--- src/rtl/alu_wb_scheduler.sv ---
// Issue/writeback scheduler for the add/bool/shift result mux: reserves writeback slots,
// drives the one-hot mux select and a registered result tag. Optional ALU_WB_SCHED_PERF_EN adds perf counters.
module alu_wb_scheduler #(
    parameter int TAG_W     = 4,
    parameter int ADD_LAT   = 1,
    parameter int BOOL_LAT  = 1,
    parameter int SHIFT_LAT = 2
) (
    input  logic             clk,
    input  logic             rst_n,
    input  logic             op_valid,
    output logic             op_ready,
    input  logic [1:0]       op_class,
    input  logic [TAG_W-1:0] op_tag,
    output logic             issue_add,
    output logic             issue_bool,
    output logic             issue_shift,
    output logic [2:0]       mux_en,
    output logic             res_valid,
    output logic [TAG_W-1:0] res_tag,
    output logic             res_err,
    input  logic             flush_req,
    output logic             flush_done
`ifdef ALU_WB_SCHED_PERF_EN
    ,
    output logic [31:0]      perf_issued,
    output logic [31:0]      perf_stalls
`endif
);

    function automatic int max3(input int a, input int b, input int c);
        int m;
        m = (a > b) ? a : b;
        return (m > c) ? m : c;
    endfunction

    localparam int MAXL = max3(ADD_LAT, BOOL_LAT, SHIFT_LAT);

    typedef enum logic [1:0] {
        ST_RUN   = 2'd0,
        ST_DRAIN = 2'd1,
        ST_DONE  = 2'd2
    } state_t;

    state_t state_r;
    state_t state_nxt;

    // Slot k holds the op whose mux cycle is k-1 cycles from now; slot 1 drives mux_en.
    logic             slot_vld_r [1:MAXL];
    logic [TAG_W-1:0] slot_tag_r [1:MAXL];
    logic [2:0]       slot_oh_r  [1:MAXL];
    logic             slot_err_r [1:MAXL];

    logic             sh_vld_s [1:MAXL];
    logic [TAG_W-1:0] sh_tag_s [1:MAXL];
    logic [2:0]       sh_oh_s  [1:MAXL];
    logic             sh_err_s [1:MAXL];

    int               lat_sel_s;
    logic [2:0]       cls_oh_s;
    logic             slot_hit_s;
    logic             accept_s;
    logic             busy_any_s;

    logic             res_valid_r;
    logic [TAG_W-1:0] res_tag_r;
    logic             res_err_r;
    logic             flush_done_r;

    // Reservation view after this cycle's shift, class decode and acceptance.
    always_comb begin
        for (int k = 1; k <= MAXL; k++) begin
            sh_vld_s[k] = 1'b0;
            sh_tag_s[k] = {TAG_W{1'b0}};
            sh_oh_s[k]  = 3'b000;
            sh_err_s[k] = 1'b0;
        end
        for (int k = 1; k < MAXL; k++) begin
            sh_vld_s[k] = slot_vld_r[k+1];
            sh_tag_s[k] = slot_tag_r[k+1];
            sh_oh_s[k]  = slot_oh_r[k+1];
            sh_err_s[k] = slot_err_r[k+1];
        end

        case (op_class)
            2'd0:    begin lat_sel_s = ADD_LAT;   cls_oh_s = 3'b001; end
            2'd1:    begin lat_sel_s = BOOL_LAT;  cls_oh_s = 3'b010; end
            2'd2:    begin lat_sel_s = SHIFT_LAT; cls_oh_s = 3'b100; end
            default: begin lat_sel_s = 1;         cls_oh_s = 3'b000; end
        endcase

        slot_hit_s = 1'b0;
        for (int k = 1; k <= MAXL; k++) begin
            slot_hit_s = slot_hit_s | ((k == lat_sel_s) ? sh_vld_s[k] : 1'b0);
        end

        op_ready    = rst_n & (state_r == ST_RUN) & ~flush_req & ~slot_hit_s;
        accept_s    = op_valid & op_ready;
        issue_add   = accept_s & cls_oh_s[0];
        issue_bool  = accept_s & cls_oh_s[1];
        issue_shift = accept_s & cls_oh_s[2];
    end

    // Any reservation still outstanding.
    always_comb begin
        busy_any_s = 1'b0;
        for (int k = 1; k <= MAXL; k++) begin
            busy_any_s = busy_any_s | slot_vld_r[k];
        end
    end

    // Reservation slots: shift down each cycle, insert accepted op at its latency slot.
    always_ff @(posedge clk or negedge rst_n) begin
        if (!rst_n) begin
            for (int k = 1; k <= MAXL; k++) begin
                slot_vld_r[k] <= 1'b0;
                slot_tag_r[k] <= {TAG_W{1'b0}};
                slot_oh_r[k]  <= 3'b000;
                slot_err_r[k] <= 1'b0;
            end
        end else begin
            for (int k = 1; k <= MAXL; k++) begin
                if (accept_s && (k == lat_sel_s)) begin
                    slot_vld_r[k] <= 1'b1;
                    slot_tag_r[k] <= op_tag;
                    slot_oh_r[k]  <= cls_oh_s;
                    slot_err_r[k] <= (op_class == 2'd3);
                end else begin
                    slot_vld_r[k] <= sh_vld_s[k];
                    slot_tag_r[k] <= sh_tag_s[k];
                    slot_oh_r[k]  <= sh_oh_s[k];
                    slot_err_r[k] <= sh_err_s[k];
                end
            end
        end
    end

    // Result tag pipe aligned with the registered mux output.
    always_ff @(posedge clk or negedge rst_n) begin
        if (!rst_n) begin
            res_valid_r <= 1'b0;
            res_tag_r   <= {TAG_W{1'b0}};
            res_err_r   <= 1'b0;
        end else begin
            res_valid_r <= slot_vld_r[1];
            res_tag_r   <= slot_tag_r[1];
            res_err_r   <= slot_vld_r[1] & slot_err_r[1];
        end
    end

    // Flush FSM next-state logic.
    always_comb begin
        state_nxt = state_r;
        case (state_r)
            ST_RUN: begin
                if (flush_req) begin
                    state_nxt = ST_DRAIN;
                end else begin
                    state_nxt = ST_RUN;
                end
            end
            ST_DRAIN: begin
                if (!busy_any_s) begin
                    state_nxt = ST_DONE;
                end else begin
                    state_nxt = ST_DRAIN;
                end
            end
            ST_DONE: state_nxt = ST_RUN;
            default: state_nxt = ST_RUN;
        endcase
    end

    // Flush FSM state and done pulse register.
    always_ff @(posedge clk or negedge rst_n) begin
        if (!rst_n) begin
            state_r      <= ST_RUN;
            flush_done_r <= 1'b0;
        end else begin
            state_r      <= state_nxt;
            flush_done_r <= (state_nxt == ST_DONE);
        end
    end

    assign mux_en     = slot_oh_r[1];
    assign res_valid  = res_valid_r;
    assign res_tag    = res_tag_r;
    assign res_err    = res_err_r;
    assign flush_done = flush_done_r;

`ifdef ALU_WB_SCHED_PERF_EN
    logic [31:0] perf_issued_r;
    logic [31:0] perf_stalls_r;

    // Saturating accept and stall counters; survive flush.
    always_ff @(posedge clk or negedge rst_n) begin
        if (!rst_n) begin
            perf_issued_r <= 32'd0;
            perf_stalls_r <= 32'd0;
        end else begin
            if (accept_s && (perf_issued_r != 32'hFFFF_FFFF)) begin
                perf_issued_r <= perf_issued_r + 32'd1;
            end else begin
                perf_issued_r <= perf_issued_r;
            end
            if ((state_r == ST_RUN) && op_valid && !op_ready && (perf_stalls_r != 32'hFFFF_FFFF)) begin
                perf_stalls_r <= perf_stalls_r + 32'd1;
            end else begin
                perf_stalls_r <= perf_stalls_r;
            end
        end
    end

    assign perf_issued = perf_issued_r;
    assign perf_stalls = perf_stalls_r;
`endif

endmodule
--- config.mk ---
export PLATFORM = ihp-sg13g2
export DESIGN_NAME = alu_wb_scheduler
export DESIGN_NICKNAME = d
export VERILOG_FILES = /design/src/rtl/alu_wb_scheduler.sv
export SDC_FILE = /design/constraint.sdc
export NUM_CORES = 1
export LEC_CHECK = 0
export ABC_AREA = 1
export BUFFER_PORTS_ARGS = -buffer_cell sg13g2_buf_4
export CORE_MARGIN = 20
export CORE_UTILIZATION = 35
export DETAILED_ROUTE_END_ITERATION = 8
export GPL_TIMING_DRIVEN = 0
export PLACE_DENSITY = 0.7
export SLEW_MARGIN = 30
export SYNTH_ARGS = -nofsm -noshare
export SYNTH_HDL_FRONTEND = slang
export SYNTH_SLANG_ARGS = --single-unit
--- constraint.sdc ---
create_clock -name clk -period 0.9 [get_ports clk]
set_input_delay 0.18 -clock clk [delete_from_list [all_inputs] [get_ports clk]]
set_output_delay 0.18 -clock clk [all_outputs]
set_load 0.05 [all_outputs]
==> results of run 1 <==
state kept, by name, summed over array words and instances, names as in the netlist:
name        flops
res_valid       1
sh_tag_s        4
sh_oh_s         1
res_err         1
slot_vld_r      1
state_r         2
slot_tag_r      4
res_tag         4
mux_en          3
slot_err_r      1
per-stage QoR:
stage,utilization,instance area [um2],power (mW)
2_1_floorplan,-,1519,1.533
3_3_place_gp,0.4727,1853,1.624
3_5_place_dp,0.4838,1896,1.636
4_1_cts,0.5481,2148,1.987
5_1_grt,0.5606,2197,2.075
6_report,0.5606,2197,1.999
how the worst max path moves through the flow:
stage          startpoint          to  depth (start not counted)
3_5_place_dp        rst_n  issue_bool                         11
3_3_place_gp        rst_n  issue_bool                          8
4_1_cts        state_r[1]  issue_bool                          7
2_1_floorplan  state_r[1]   mux_en[1]                          5
5_1_grt        state_r[1]  issue_bool                          7
6_report            rst_n  issue_bool                         10
cell families after synthesis:
group                  Yosys count
and+or+nand+nor                 35
AOI/OAI and AO/OA                3
DFF                             22
buffers and inverters           13
layout by cell type, fill, tap and decap left out:
cell	count
a21oi_2	1
buf_1	9
buf_16	1
buf_2	6
buf_4	21
buf_8	7
dfrbpq_1	19
dfrbpq_2	3
inv_1	10
inv_2	3
inv_4	1
nand2_1	11
nand2_2	4
nand4_1	5
nor2_1	1
nor2_2	5
nor3_1	3
nor3_2	5
nor4_1	1
o21ai_1	2
power groups by stage:
stage          Combinational [mW]  Sequential [mW]  Clock [mW]
6_report                    0.299             1.39       0.305
3_5_place_dp                0.213             1.42           0
3_3_place_gp                0.202             1.42           0
4_1_cts                     0.274             1.39       0.320
5_1_grt                     0.325             1.39       0.357
2_1_floorplan              0.0731             1.46           0
what timing repair did:
action	CTS	global route
pin swaps	5	1
setup buffers	17	5
hold buffers	0	0
gates resized for setup	16	14
setup endpoints to repair	17	14
tightest hold or removal path: stages:
cell    delay [ns]
buf_4         0.06
inv_1         0.03
nor3_1        0.03
cell type report:
class                           count  share of cell area
Clock buffer                        5             0.02064
Sequential cell                    22              0.4930
Buffer                              1            0.003303
Multi-Input combinational cell     38              0.1784
Clock inverter                      2            0.004955
Inverter                           12             0.03468
Timing Repair Buffer               38              0.2651
cells in the mapped netlist:
cell	instances	area [um2]
nor2_2	3	32.66
nand2_1	12	87.09
a21oi_1	1	9.072
buf_1	1	7.258
nor3_1	8	72.58
inv_1	9	48.99
nor2_1	3	21.77
dfrbpq_1	22	1078
inv_4	1	10.89
nand4_1	5	54.43
nand2_2	3	32.66
o21ai_1	2	18.14
inv_2	2	14.52
nor4_1	1	10.89
layer usage:
layer | vias to the layer above | track usage | wire [um]
Metal4 | 0 | 0 | 52
Metal3 | 7 | 0.05478 | 1082
Metal1 | 341 | - | -
Metal5 | - | 0 | 0
Metal2 | 257 | 0.1070 | 1530
==> metrics.md, run 1 <==
| Metric | Value |
|---|---|
| Slowest-stage cell, CP | buf_8 |
| Cell mode on critical path | buf_8 |
| Root buffer cell | buf_2 |
| Power per cell area | 909.6 nW/um2 |
| Cell Int Power | 1.636 mW |
| CP peak stage delay | 0.12 ns |
| Hold Crit Endpoint | sh_tag_s[6] |
| Post-Syn Nets | 83 |
| Post-synthesis compound-gate area fraction | 0.01816 |
| Clk pwr share | 0.152 |
| Initial antenna violation count | 0 |
| Net Sw Frac | 0.1816 |
| Min-delay src | op_tag[2] |
| Tapcells | 0 |
| Die Area | 11120 um2 |
| Pins over their fanout limit | 0 |
| Worst-margin pin slew | 0.2074 ns |
| Non-filler cells, final | 118 |
| Hold/Removal Path Class | in2reg |
| Flop2flop setup slack | -0.03 ns |
| Worst IR Drop VDD | 7.329 mV |
| Number of max-cap violations | 0 |
| DRC Markers | 0 |
| Antenna viol nets, final | 0 |
| Largest family of logic cells by synthesized area | simple AND/OR/NAND/NOR gates |
| Final hold violations | 0 |
| Multi-input combinational cell area | 391.9 um2 |
| Area Growth Syn to Fin | 46.61% |
| Placed cells | 102 |
| Post-synthesis register bit count | 22 |
| Final period util | 1.281 |
| Number of global-route vias before repair | 625 |
| Part of the Yosys area used for sequential elements | 0.7191 |
| Register area | 1083 um2 |
| Mapped cell area | 1499 um2 |
| Largest net degree at the start of global routing | 9 |
| Drt pass-1 iters | 4 |
| GRT Total Usage | 0.03867 |
| Hold depth | 3 |
| Startpoint types | input pin |
| Clock Path Buffers | 2 |
| Warnings, synthesis | 1 |
| Filler cells | 205 |
| Cell row count | 16 |
| Simple-gate share of the synthesized area | 0.2082 |
| Clock Sinks | 22 |
| Part of the power in combinational logic | 0.150 |
| Layout Nets | 128 |
| H-tree levels | 2 |
| IO buf count | 23 |
| First DRT Iteration DRCs | 25 |
| CP Max Fanout | 8 |
| Mux contribution to synthesized area | 0 |
| Hold slack final | 0.1349 ns |
| Vias | 605 |
| Routability cong. | 0.4837 |
| Final setup margin | -0.2525 ns |
| Status | finished, violations left |
| WL final | 2665 um |
| Skew-Pair Late Insertion Delay | 0.19 ns |
| Reg2reg start | state_r[1] |
| Setup slack at placement | -0.7142 ns |
| Failing checks | setup timing |
| Top Ports | 24 |
| Xor-xnor portion of the synthesized cell area | 0 |
| Via density | 5.127 |
| Share of layout cells above drive strength 1 | 0.4831 |
| WP data required | 0.72 ns |
| Chip height | 105.4 um |
| Die width | 105.4 um |
| P_leak | 127.9 nW |
| Path type of the worst setup path | in2out |
| First-pass GRT wire length | 4320 um |
| Flop pwr share | 0.698 |
| ANT cells | 0 |
| Number of buffer and inverter stages on the critical path | 5 |
| CTS tree | built |
| Clock transition at path regs | 0.06 ns |
| Mean Syn Cell Area | 20.53 um2 |
| Final HPWL DP | 1836 um |
| Skew final | 0.007389 ns |
| Slew HR | 0.9173 |
| Synth cell types | 14 |
| Setup violations, final | 8 |
| Synth Instances | 73 |
| Setup TNS | -0.9289 ns |
| F_max | 0.8677 GHz |
| Fin. max-slew vios | 0 |
| Arr. time, crit path | 0.97 ns |
| Num CTS Buffers | 5 |
| Critical Path End Type | output port |
| Initial core utilization | 0.3824 |
| CORE AREA | 3919 um2 |
| Crit-path cells | buf_4 > buf_8 > inv_2 > nor2_2 > nand2_2 > nor2_2 > nand2_2 > buf_8 > nor3_2 > buf_8 |
| Reg2reg end | sh_tag_s[5] |
| Cell family with most CP delay | buffers and inverters |
| RSZ-0062 raised after global routing | yes |
| WL/cell | 22.58 um |
| Psw | 0.3630 mW |
| Tmin final | 1.152 ns |
| GRT overflow | 0 |
| FF-to-FF path depth | 8 |
Power figures use the tool's default switching activity.
==> run 2, diff against run 1 <==
Settings changed: CORE_AREA set to 20 20 83 86, CORE_MARGIN 20 to unset, CORE_UTILIZATION 35 to unset, DIE_AREA set to 0 0 103 106, PLACE_DENSITY 0.7 to 0.74.
==> metrics.md, run 2 (synthesized netlist as in run 1, its figures left out) <==
| Metric | Value |
|---|---|
| Final period util | 1.347 (was 1.281) |
| Arr. time, crit path | 1.03 ns (was 0.97 ns) |
| Top Ports | 24 (unchanged) |
| Hold slack final | 0.1316 ns (was 0.1349 ns) |
| Setup TNS | -1.499 ns (was -0.9289 ns) |
| First DRT Iteration DRCs | 27 (was 25) |
| CTS tree | built (unchanged) |
| Vias | 634 (was 605) |
| Placed Area | 1889 um2 (was 1896 um2) |
| Drt pass-1 iters | 4 (unchanged) |
| WL/cell | 22.70 um (was 22.58 um) |
| Antenna viol nets, final | 0 (unchanged) |
| Cell row count | 16 (unchanged) |
| Largest net degree at the start of global routing | 9 (unchanged) |
| Num CTS Buffers | 5 (unchanged) |
| Skew-Pair Late Insertion Delay | 0.19 ns (about the same) |
| ANT cells | 0 (unchanged) |
| Status | finished, violations left (unchanged) |
| Number of global-route vias before repair | 697 (was 625) |
| GRT Total Usage | 0.03824 (was 0.03867) |
| Hold depth | 2 (was 3) |
| Flop2flop setup slack | -0.29 ns (was -0.03 ns) |
| H-tree levels | 2 (unchanged) |
| Path type of the worst setup path | reg2out (was in2out) |
| Routability cong. | 0.4998 (was 0.4837) |
| Initial antenna violation count | 0 (unchanged) |
| Power per cell area | 897.0 nW/um2 (was 909.6 nW/um2) |
| Number of max-cap violations | 0 (unchanged) |
| Finished Core Util | 0.5933 (was 0.5606) |
| First-pass GRT wire length | 4435 um (was 4320 um) |
| Setup slack at placement | -0.5875 ns (was -0.7142 ns) |
| # hold bufs at CTS | 0 (unchanged) |
| Via density | 5.072 (was 5.127) |
| Fin. max-slew vios | 0 (unchanged) |
| RSZ-0062 raised after global routing | yes (unchanged) |
| Clock transition at path regs | 0.07 ns (was 0.06 ns) |
| GRT overflow | 0 (unchanged) |
| FF-to-FF path depth | 12 (was 8) |
| Worst IR Drop VDD | 8.468 mV (was 7.329 mV) |
| Startpoint types | flip-flop (was input pin) |
| Die width | 103 um (was 105.4 um) |
| Worst-margin pin slew | 0.2085 ns (was 0.2074 ns) |
| CP Max Fanout | 5 (was 8) |
| Final hold violations | 0 (unchanged) |
| Root buffer cell | buf_2 (unchanged) |
| Tmin final | 1.212 ns (was 1.152 ns) |
| P_leak | 116.0 nW (was 127.9 nW) |
| DRC Markers | 0 (unchanged) |
| CORE AREA | 3774 um2 (was 3919 um2) |
| Pins over their fanout limit | 0 (unchanged) |
| Final instance area | 2239 um2 (was 2197 um2) |
| Commonest cells after routing, fill and taps aside | 20 x buf_4, 19 x dfrbpq_1, 13 x buf_1 (was 21 x buf_4, 19 x dfrbpq_1, 11 x nand2_1) |
| F_max | 0.8249 GHz (was 0.8677 GHz) |
| Final setup margin | -0.3122 ns (was -0.2525 ns) |
| Area Growth Syn to Fin | 49.39% (was 46.61%) |
| Final HPWL DP | 1913 um (was 1836 um) |
| Critical Path End Type | output port (unchanged) |
| Failing checks | setup timing (unchanged) |
| Most common cell after layout, fill and taps aside | buf_4 (unchanged) |
| IO buf count | 23 (unchanged) |
| Hold/Removal Path Class | in2reg (unchanged) |
| Initial core utilization | 0.3971 (was 0.3824) |
| Layout Nets | 135 (was 128) |
| Clock Path Buffers | 2 (unchanged) |
| Skew final | 0.008608 ns (was 0.007389 ns) |
| WL final | 2837 um (was 2665 um) |
| Share of layout cells above drive strength 1 | 0.4560 (was 0.4831) |
| Clock Sinks | 22 (unchanged) |
| Tapcells | 0 (unchanged) |
| Setup violations, final | 13 (was 8) |
| Slew HR | 0.9168 (was 0.9173) |
| Die Area | 10920 um2 (was 11120 um2) |
| WP data required | 0.72 ns (about the same) |
| Chip height | 106 um (was 105.4 um) |
-- run 2: layout make-up --
| class | instances | area, um2 |
|---|---|---|
| plain buffers | 1 | 7.258 |
| clock buffers | 5 | 45.36 |
| clock inverters | 2 | 10.89 |
| fillers | 192 | 1535 |
| inverters | 12 | 74.39 |
| multi-input cells | 38 | 384.7 |
| flip-flops and latches | 22 | 1083 |
| repair buffers | 45 | 633.2 |
-- run 2: timing repair --
item | CTS | global route
pin swaps | 5 | 4
setup buffers | 26 | 4
resized for setup | 20 | 7
setup endpoints to repair | 12 | 14
-- run 2: routing by layer --
layer	vias to the layer above	GRT usage	routed length, um
Metal3	10	0.05135	1017
Metal4	0	0	50
Metal1	354	-	-
Metal5	-	0	0
Metal2	270	0.1108	1769
-- run 2: report_power, final --
group / internal (mW) / switching (mW) / total, mW
Clock: 0.118 / 0.189 / 0.307
Combinational: 0.142 / 0.165 / 0.307
Sequential: 1.38 / 0.0134 / 1.39
Total: 1.64 / 0.368 / 2.01
-- run 2: path summary, 6_finish.rpt --
| path | from | endpoint |
|---|---|---|
| worst min-delay path | op_class[0] | mux_en[0] |
| max in group asynchronous | rst_n | res_tag[3] |
| worst max register to register | sh_oh_s[5] | sh_tag_s[7] |
| min in group asynchronous | rst_n | state_r[1] |
| worst max-delay path | sh_oh_s[5] | issue_shift |
| worst min register to register | slot_tag_r[5] | res_tag[1] |
-- run 2: worst max-delay path: stages (launching register included) --
cell and delay (ns):
dfrbpq_2 0.21, inv_1 0.08, a21oi_2 0.04, nor2_2 0.08
nand2_2 0.08, buf_8 0.09, buf_2 0.07, nor2_2 0.08
buf_8 0.11
-- run 2: metrics by stage --
step / instances / power (mW)
final: 125 / 2.008
after global routing: 125 / 2.090
after CTS: 124 / 2.007
after detailed placement: 101 / 1.635
after global placement: 96 / 1.622
after floorplan: 73 / 1.533
==> run 3, diff against run 2 <==
Settings changed: SKIP_LAST_GASP set to 1.
==> metrics.md, run 3 (synthesized netlist as in run 1, its figures left out) <==
| Metric | Value |
|---|---|
| Worst IR Drop VDD | 8.416 mV (was 8.468 mV) |
| Root buffer cell | buf_2 (unchanged) |
| Clock transition at path regs | 0.07 ns (about the same) |
| Hold slack final | 0.1321 ns (was 0.1316 ns) |
| CORE AREA | 3774 um2 (unchanged) |
| Antenna viol nets, final | 0 (unchanged) |
| Worst-margin pin slew | 0.2104 ns (was 0.2085 ns) |
| Tmin final | 1.227 ns (was 1.212 ns) |
| CP Max Fanout | 5 (unchanged) |
| Hold/Removal Path Class | in2reg (unchanged) |
| Tot Pwr | 1.998 mW (was 2.008 mW) |
| Status | finished, violations left (unchanged) |
| Reg2reg end | sh_tag_s[7] (unchanged) |
| Skew-Pair Late Insertion Delay | 0.19 ns (about the same) |
| Min-delay src | op_class[0] (unchanged) |
| Placed Area | 1889 um2 (unchanged) |
| Failing checks | setup timing (unchanged) |
| Final period util | 1.363 (was 1.347) |
| Tapcells | 0 (unchanged) |
| Fin. max-slew vios | 0 (unchanged) |
| Vias | 627 (was 634) |
| CP Depth | 8 (unchanged) |
| Skew final | 0.008387 ns (was 0.008608 ns) |
| Routability cong. | 0.4998 (unchanged) |
| Flop2flop setup slack | -0.30 ns (was -0.29 ns) |
| FF-to-FF path depth | 12 (unchanged) |
| Via density | 5.016 (was 5.072) |
| Path type of the worst setup path | reg2out (unchanged) |
| Startpoint types | flip-flop (unchanged) |
| DR WL Metal3 | 1013 um (was 1017 um) |
| Hold Crit Endpoint | mux_en[0] (unchanged) |
| Num CTS Buffers | 5 (unchanged) |
| DRC Markers | 0 (unchanged) |
| Largest net degree at the start of global routing | 9 (unchanged) |
| Clock Path Buffers | 2 (unchanged) |
| Crit-path cells | inv_1 > a21oi_2 > nor2_2 > nand2_2 > buf_8 > buf_2 > nor2_2 > buf_8 (unchanged) |
| Clock Sinks | 22 (unchanged) |
| Layout Nets | 135 (unchanged) |
| GRT Total Usage | 0.03805 (was 0.03824) |
| Number of max-cap violations | 0 (unchanged) |
| Drt pass-1 iters | 4 (unchanged) |
| Final HPWL DP | 1913 um (unchanged) |
| WL/cell | 22.81 um (was 22.70 um) |
| Die Area | 10920 um2 (unchanged) |
| Cell row count | 16 (unchanged) |
| Share of layout cells above drive strength 1 | 0.4240 (was 0.4560) |
| P_leak | 116.4 nW (was 116.0 nW) |
| Cell family with most CP delay | buffers and inverters (unchanged) |
| Top Ports | 24 (unchanged) |
| Area Growth Syn to Fin | 47.94% (was 49.39%) |
| ANT cells | 0 (unchanged) |
| Pins over their fanout limit | 0 (unchanged) |
| CP peak stage delay | 0.21 ns (about the same) |
| Most common cell after layout, fill and taps aside | buf_4 (unchanged) |
| Initial antenna violation count | 0 (unchanged) |
| Final instance area | 2217 um2 (was 2239 um2) |
| WL Metal4 | 10 um (was 50 um) |
| First-pass GRT wire length | 4399 um (was 4435 um) |
| Power per cell area | 900.9 nW/um2 (was 897.0 nW/um2) |
| Hold depth | 2 (unchanged) |
| Chip height | 106 um (unchanged) |
| # hold bufs at CTS | 0 (unchanged) |
| WL final | 2851 um (was 2837 um) |
| Arr. time, crit path | 1.05 ns (was 1.03 ns) |
| GRT overflow | 0 (unchanged) |
| CTS tree | built (unchanged) |
| WP data required | 0.72 ns (about the same) |
| H-tree levels | 2 (unchanged) |
| Final setup margin | -0.3266 ns (was -0.3122 ns) |
| Critical Path End Type | output port (unchanged) |
| Number of global-route vias before repair | 689 (was 697) |
| Final hold violations | 0 (unchanged) |
| Die width | 103 um (unchanged) |
| Number of buffer and inverter stages on the critical path | 4 (unchanged) |
| First DRT Iteration DRCs | 23 (was 27) |
| Commonest cells after routing, fill and taps aside | 20 x buf_4, 19 x dfrbpq_1, 17 x buf_1 (was 20 x buf_4, 19 x dfrbpq_1, 13 x buf_1) |
| Initial core utilization | 0.3971 (unchanged) |
| Slowest-stage cell, CP | dfrbpq_2 (unchanged) |
| Slew HR | 0.9161 (was 0.9168) |
| Setup violations, final | 14 (was 13) |
| F_max | 0.8152 GHz (was 0.8249 GHz) |
| Filler cells | 194 (was 192) |
| RSZ-0062 raised after global routing | yes (unchanged) |
| IO buf count | 23 (unchanged) |
| Reg2reg start | sh_oh_s[5] (unchanged) |
| DRT Metal2 WL | 1826 um (was 1769 um) |
[run 3: changes by cell type in the layout (fill, tap and decap cells not counted)]
cell   previous run  this run
buf_1            13        17
buf_2            10         7
buf_8             7         6
[run 3: worst max path at each step]
stage | startpoint | end | slack, ns
6_report | sh_oh_s[5] | issue_shift | -0.33
5_1_grt | state_r[1] | issue_shift | -0.42
4_1_cts | state_r[0] | issue_bool | -0.28
3_5_place_dp | rst_n | issue_bool | -0.59
3_3_place_gp | rst_n | issue_bool | -0.37
2_1_floorplan | state_r[1] | mux_en[1] | -0.45
[run 3: area by class of cell]
| type | instances | area, um2 | area share |
|---|---|---|---|
| buffer | 1 | 7.258 | 0.003273 |
| multi-input combinational | 38 | 384.7 | 0.1735 |
| sequential | 22 | 1083 | 0.4885 |
| clock buffer | 5 | 45.36 | 0.02046 |
| timing repair buffer | 45 | 611.5 | 0.2758 |
| inverter | 12 | 74.39 | 0.03355 |
| clock inverter | 2 | 10.89 | 0.004910 |
[run 3: power breakdown]
part | switching [mW] | total [mW] | internal, mW
logic | 0.164 | 0.297 | 0.133
registers | 0.0134 | 1.39 | 1.38
clock network | 0.189 | 0.306 | 0.118
total | 0.366 | 2.00 | 1.63
[run 3: repair_timing]
| action | 4_1_cts | 5_1_grt |
|---|---|---|
| resized for setup | 18 | 4 |
| pin swaps | 5 | 4 |
| setup endpoints to repair | 12 | 16 |
| setup buffers | 26 | 4 |
[run 3: per-layer routing]
metal   vias up  part of all wire  global-route usage
Metal1      354                 -                   -
Metal2      269              0.64              0.1094
Metal3        4              0.36             0.05168
Metal4        0            0.0035                   0
Metal5        -                 0                   0
[run 3: through the flow]
stage                     setup WS, ns  utilization  setup TNS, ns  instances
after floorplan                -0.4547            -         -2.679         73
after global placement         -0.3718       0.4909         -2.692         96
after detailed placement       -0.5875       0.5005         -5.462        101
after CTS                      -0.2799       0.5779         -1.422        124
after global routing           -0.4160       0.5875         -3.131        125
final                          -0.3266       0.5875         -1.685        125
